===== config.mk =====
export PLATFORM = ihp-sg13g2
export DESIGN_NAME = error_vector_writer
export DESIGN_NICKNAME = d
export VERILOG_FILES = /design/src/rtl/error_vector_writer.sv
export SDC_FILE = /design/constraint.sdc
export NUM_CORES = 2
export LEC_CHECK = 0
export BUFFER_PORTS_ARGS = -buffer_cell sg13g2_buf_2
export CAP_MARGIN = 20
export CORE_ASPECT_RATIO = 0.7
export CORE_MARGIN = 24
export CORE_UTILIZATION = 50
export DETAILED_ROUTE_END_ITERATION = 6
export PLACE_DENSITY = 0.66
export SLEW_MARGIN = 20
export SYNTH_ARGS = -nofsm -noshare
export SYNTH_HDL_FRONTEND = slang
export SYNTH_SLANG_ARGS = --single-unit

===== constraint.sdc =====
create_clock -name clk -period 3.35 [get_ports clk]
set_input_delay 0.1675 -clock clk [delete_from_list [all_inputs] [get_ports clk]]
set_output_delay 0.1675 -clock clk [all_outputs]
set_load 0.1 [all_outputs]

===== src/rtl/error_vector_writer.sv =====
// error_vector_writer: stores a run of signed error samples, tracks |e| sum/max, and exposes a sync read port
module error_vector_writer #(
  parameter int N_SAMPLES = 150,
  parameter int W = 20,
  parameter int AW = 8
) (
  input  logic          clk,
  input  logic          rst,
  input  logic          start,
  input  logic          in_valid,
  input  logic [W-1:0]  in_data,
  output logic          in_ready,
  output logic [AW-1:0] count,
  output logic          done,
  output logic [W+AW-1:0] sum_abs,
  output logic [W-1:0]  max_abs,
  input  logic          rd_en,
  input  logic [AW-1:0] rd_addr,
  output logic [W-1:0]  rd_data,
  output logic          rd_valid
);
  typedef enum logic [1:0] {IDLE, COLLECT, DONE} state_t;
  state_t state, state_nxt;
  logic [W-1:0] mem [N_SAMPLES];
  logic xfer;
  logic [W-1:0] abs_in;
  assign in_ready = state == COLLECT;
  assign done = state == DONE;
  // transfer decode, magnitude (most-negative value maps to 2^(W-1) unsigned), next state; start overrides a same-cycle sample
  always_comb begin
    xfer = in_valid && state == COLLECT && !start;
    abs_in = in_data[W-1] ? -in_data : in_data;
    state_nxt = start ? COLLECT : (xfer && count == AW'(N_SAMPLES - 1)) ? DONE : state;
  end
  // state register
  always_ff @(posedge clk) state <= rst ? IDLE : state_nxt;
  // run counters and statistics, cleared by start
  always_ff @(posedge clk) begin
    if (rst || start) begin
      count <= '0;
      sum_abs <= '0;
      max_abs <= '0;
    end else if (xfer) begin
      count <= count + 1'b1;
      sum_abs <= sum_abs + (W+AW)'(abs_in);
      max_abs <= abs_in > max_abs ? abs_in : max_abs;
    end
  end
  // sample memory; never cleared, overwritten in sample order
  always_ff @(posedge clk) if (xfer && !rst) mem[count] <= in_data;
  // registered read port; out-of-range addresses read as zero, same-cycle write yields old word
  always_ff @(posedge clk) begin
    if (rst) begin
      rd_valid <= 1'b0;
      rd_data <= '0;
    end else begin
      rd_valid <= rd_en;
      if (rd_en) rd_data <= rd_addr < AW'(N_SAMPLES) ? mem[rd_addr] : '0;
    end
  end
endmodule

Word level (Yosys, flattened, before mapping)
Memories as Yosys holds them, arrays and structs flattened.
Cells that the tools add are included.

cells by class
  reductions and logical operators = 10
  multiplexer cells = 6
  add/sub/neg operators = 3
  equal/unequal tests = 3
  $lt $le $gt $ge = 2

operators by type and width
  kind                 count
  $mux 20              2
  $add 28x20->28       1
  $gt 20x20->1         1
  $neg 20->20          1
  $add 8x1->8 const B  1
  $eq 8x8->1 const B   1
  $lt 8x8->1 const B   1
  $logic_and 1x1->1    4
  $mux 1               4
  $eq 2x1->1 const B   1
  $eq 2x2->1 const B   1
  $logic_not 1->1      2
  $reduce_and 2->1     1
  $reduce_bool 2->1    1
  $reduce_or 2->1      1
  $logic_or 1x1->1     1

word-level totals
  memories kept = 1
  flip-flop bits (word level) = 79
  RAM bits = 3,000

memories
  memory  depth  width  read ports  clocked after memory_dff  write ports  RTL line  RTL
  mem     150    20     1           0                         1            24        logic [W-1:0] mem [N_SAMPLES];

Depth between registers and ports, before layout
  depth in word-level cells = 6
  mapped depth = 21
  mapped depth without buffers = 13

Worst setup path before layout
OpenSTA, ideal clock, no wires.

  path type = reg2reg
  from = register state[0]
  to = memory mem[5][0]
  cell stages (with the launch flop) = 16
  period minus slack after synthesis = 2.567 ns
  buffers on the path = 7
  data required time = 3.232 ns
  setup time = 0.118 ns
  data arrival time = 2.449 ns
  slack = 0.783 ns
  path through = dfrbpq_1 -> nor2b_1 -> and2_1 -> buf_2 -> nand2b_1 -> buf_1 -> nor3_1 -> nand2b_1 -> buf_1 -> nor3_1 -> buf_2 -> buf_2 -> nand2_1 -> buf_2 -> buf_1 -> mux2_1

on the way
  longest elaborated chain between the ends = 6

ends and longest elaborated chain
  item                             RTL line  RTL
  from (decl)                      23        state_t state, state_nxt;
  from (signal assigned)           36        always_ff @(posedge clk) state <= rst ? IDLE : state_nxt;
  $eq 2x1->1                       --
  named net in_ready               12        output logic in_ready,
  $logic_and 1x1->1 (2 in series)  31        xfer = in_valid && state == COLLECT && !start;
  $logic_and 1x1->1                50        always_ff @(posedge clk) if (xfer && !rst) mem[count] <= in_data;
  $mux 1                           50
  $mux 1 (implied by the code)     50
  to (decl)                        24

The timed path passes the listed nets, and every way through them passes these cells.

Worst setup path after layout
  from = input port in_data[0]
  to = register max_abs[3]

on the way
  longest elaborated chain between the ends = 4

ends and longest elaborated chain
  item                        RTL line  RTL
  from (decl)                 11        input logic [W-1:0] in_data,
  $neg 20->20                 32        abs_in = in_data[W-1] ? -in_data : in_data;
  $mux 20 *                   32
  $gt 20x20->1                46        max_abs <= abs_in > max_abs ? abs_in : max_abs;
  $reduce_and 2->1 (no line)  --
  to (signal assigned)        46
  to (decl)                   16        output logic [W-1:0] max_abs,

Every way passes the cells marked *; elsewhere a longest branch is shown, timed or not.
A chain may end at the register's enable or synchronous reset.

==> metrics.txt <==
slowest stage cell, crit path dlygate4sd3_1; routability-driven placement congestion ratio 0.479; Worst-path clk slew 0.03 ns; Max-Cap Viols 0; Worst Setup Start Kind input port; Core ar. slightly above 500,000 µm²; mean post-synth cell area 24.3 µm²; largest family of logic cells by synthesized area multiplexers; Reg2Reg Depth 14; R2R Setup Slk slightly above 0.4 ns; Cell Pwr Density 274 nW/µm²; Avg Vias per Cell 6.20; max-fanout violation count 1; H-tree levels 6; num rows 158; Syn Std Cell Area 259,000 µm²; final net count 14,900; Simple-Gate Fraction of Synth Area 0.0591; Hold Crit Class input port to register; switching part of the total power 0.153; worst ir drop on vdd 13,600 µV; number of port buffers 111; Layout Skew 0.0126 ns; TritonCTS Buffers 458; Root Driver buf_16; drt first pass iters 5; Metal3 Wirelength 297,000 µm; post-synthesis compound-gate area fraction 0.0557; DRT iter0 DRCs approximately 4,400; Die Area 591,000 µm²; Num Clock Sinks 3,079; crit-path cells dlygate4sd3_1 -> buf_2 -> nor4_2 -> buf_1 -> buf_1 -> a21oi_2 -> xnor2_1 -> xnor2_1 -> nand4_1 -> nor4_1 -> nand4_1 -> nand2b_1 -> a22oi_1 -> nand4_1 -> buf_2 -> buf_1 -> nor2b_1 -> nor3_2; fin area between 300,000 and 400,000 µm²; routed len/inst between 30 and 40 µm; vias in the first global route 99,200; Post-DP Area 287,000 µm²; violated checks fanout limit; Yosys reg bits 3,079; Residual DRC 0; WL final around 580,000 µm; die height 650 µm; CTS tree done; commonest cells after routing, fill and taps aside dfrbpq_1 (3,079), tiehi (3,079), mux2_1 (1,770); post-synthesis cell count 10,700; reg-to-reg startpoint state[0]; crit path DAT approximately 3.5 ns; Pint 71.6 mW; sequential fraction of design power 0.591; leak pwr between 10,000 and 15,000 nW; Req. time, crit path between 3 and 4 ns; Fin. Hold Viols 0; combinational fraction of design power 0.040; CP Capture Type register; top-level I/O count 112; Die W between 900 and 1000 µm; Psw 12.9 mW; tap cell count 0; dpl hpwl 454,000 µm; number of setup violations in the final report 0; fmax 0.316 GHz; Top delay family on crit path simple AND/OR/NAND/NOR gates; initial core utilization 0.505; crit path buf inv count 6; final std cells w/o fill roughly 15,000; fin util 0.601; ANT nets after route 0; min-delay src in_data[10]; warning count from the yosys run 1; ratio of cells with drive above 1 in the final layout 0.0619; Metal4 GRT Util 0.00484; Tcrit/Tclk final 0.945; total number of vias 92,400; WL Metal2 272,000 µm; xor/xnor cell area share of the yosys netlist 0.00504; status finished, violations left; Clock Path Buffers 4; worst stage delay on the critical path about 0.36 ns; count of different cell masters after synthesis 39; RSZ-0062 raised after global routing no; DP Cell Count 14,400; Worst slew margin 0.658; CP Class input port to register; Metal2 Usage GRT 0.256; R2R Path End mem[104][8]; register area share after synthesis 0.582; min cycle time layout 3.17 ns; Total GRT Usage 0.122; DR WL Metal4 14,900 µm; largest net degree at the start of global routing 9; WHS Endpoint max_abs[10]; first-pass GRT wire length 837,000 µm; initial antenna violation count 5; Pins Over Slew Limit 0; GR peak layer Metal2; Worst Max-Slew Pin Slew between 0.8 and 0.9 ns; Syn-to-layout area delta 19.1%; Worst-Skew Late Latency 0.47 ns; Hold Path Depth 4; critical-path maximum fanout 8; clock share of power 0.370; post-synthesis mux area share 0.261; GRT overflow 0; GR Layer Usage Metal3 0.229
==> cells by family (layout without fill, tap and decap cells) <==
kind of cell           count (synthesis)  after routing
AO/OA/AOI/OAI                       1567           1567
XOR/XNOR                              90             90
buffers and inverters               1257           2398
flip-flops                          3079           3079
multiplexers                        2703           2703
other                                  1           3089
AND/OR/NAND/NOR                     1991           1991
==> worst max path at each step <==
| stage | from | end | cells past startpoint |
|---|---|---|---|
| after floorplan | state[0] | mem[5][0] | 15 |
| after detailed placement | count[1] | mem[72][18] | 5 |
| after global routing | state[0] | mem[104][11] | 13 |
| final | in_data[0] | max_abs[3] | 18 |
| after CTS | state[0] | mem[104][11] | 13 |
| after global placement | count[1] | mem[72][10] | 5 |
==> through the flow <==
| stage | hold WS, ns | setup WS, ns | setup TNS (ns) | power (mW) |
|---|---|---|---|---|
| floorplan | 0.260 | 0.783 | 0 | 52.9 |
| global placement | 0.269 | -0.0634 | -0.351 | 53.6 |
| detailed placement | 0.276 | -0.0590 | -0.260 | 53.6 |
| global route | 0.0512 | 0.126 | 0 | 86.0 |
| finish | 0.244 | 0.184 | 0 | 84.6 |
| CTS | 0.0304 | 0.459 | 0 | 84.4 |
==> per-layer routing <==
layer,vias up,part of all wire
Metal5,-,0.00046
Metal4,40,0.026
Metal3,1536,0.51
Metal2,43800,0.47
Metal1,47000,-
==> state kept, by name (all words and copies together) (netlist names) <==
| signal | count |
|---|---|
| sum_abs | 28 |
| state | 2 |
| rd_data | 20 |
| rd_valid | 1 |
| mem | 3000 |
| max_abs | 20 |
| count | 8 |
==> power groups by stage <==
stage               Combinational (mW)  Clock (mW)  Sequential, mW
global placement                  3.21           0            50.4
global route                      3.56        32.5            49.9
finish                            3.34        31.3            50.0
detailed placement                3.23           0            50.4
floorplan                         2.44           0            50.4
CTS                               3.26        31.2            50.0
==> layout make-up <==
cell class	instances	area (µm²)
sequential	3079	151000
antenna	10	54.4
clock buffer	465	21100
fill	24200	205000
multi-input combinational	6351	98700
inverter	41	223
tie	3079	22300
clock inverter	1	5.44
timing repair buffer	1891	15400
==> cell usage after synthesis <==
cell	count	area share
nand2_2	2	0.000084
nor3_2	12	0.00076
nor2b_1	63	0.0022
a21o_1	9	0.00044
or3_1	10	0.00049
inv_1	41	0.00086
nor2_2	5	0.00021
nand3_1	25	0.00087
nand2b_2	1	0.000056
xor2_1	15	0.00084
nand4_1	22	0.00092
buf_4	18	0.0010
mux2_1	1770	0.12
a22oi_1	36	0.0015
nor4_1	16	0.00067
buf_16	2	0.00035
nor4_2	7	0.00059
nor2b_2	2	0.000098
buf_2	143	0.0050
nand2b_1	30	0.0010
a21oi_1	100	0.0035
and3_1	5	0.00024
o21ai_1	1398	0.049
buf_8	8	0.00073
nand2_1	1562	0.044
xnor2_1	75	0.0042
tiehi	1	0.000028
buf_1	1045	0.029
or2_1	12	0.00042
mux4_1	933	0.14
and4_1	1	0.000056
a21oi_2	5	0.00028
and2_1	11	0.00038
dfrbpq_1	3079	0.58
nor3_1	24	0.00084
a221oi_1	19	0.0011
nor2_1	166	0.0046
nand3b_1	12	0.00059
or4_1	3	0.00017
==> repair_timing <==
item / 4_1_cts / 5_1_grt
hold buffers: 24 / 0
gates resized for setup: 1 / 0
setup endpoints to repair: 6 / 0
hold endpoints to repair: 76 / 0
setup buffers: 0 / 0
==> worst min-delay path, delay by kind of cell <==
family / cells / cell delay (ns)
buffers and inverters: 1 / 0.10
multiplexers: 1 / 0.16
AND/OR/NAND/NOR: 1 / 0.04
XOR/XNOR: 1 / 0.18
Power figures use the tool's default switching activity.
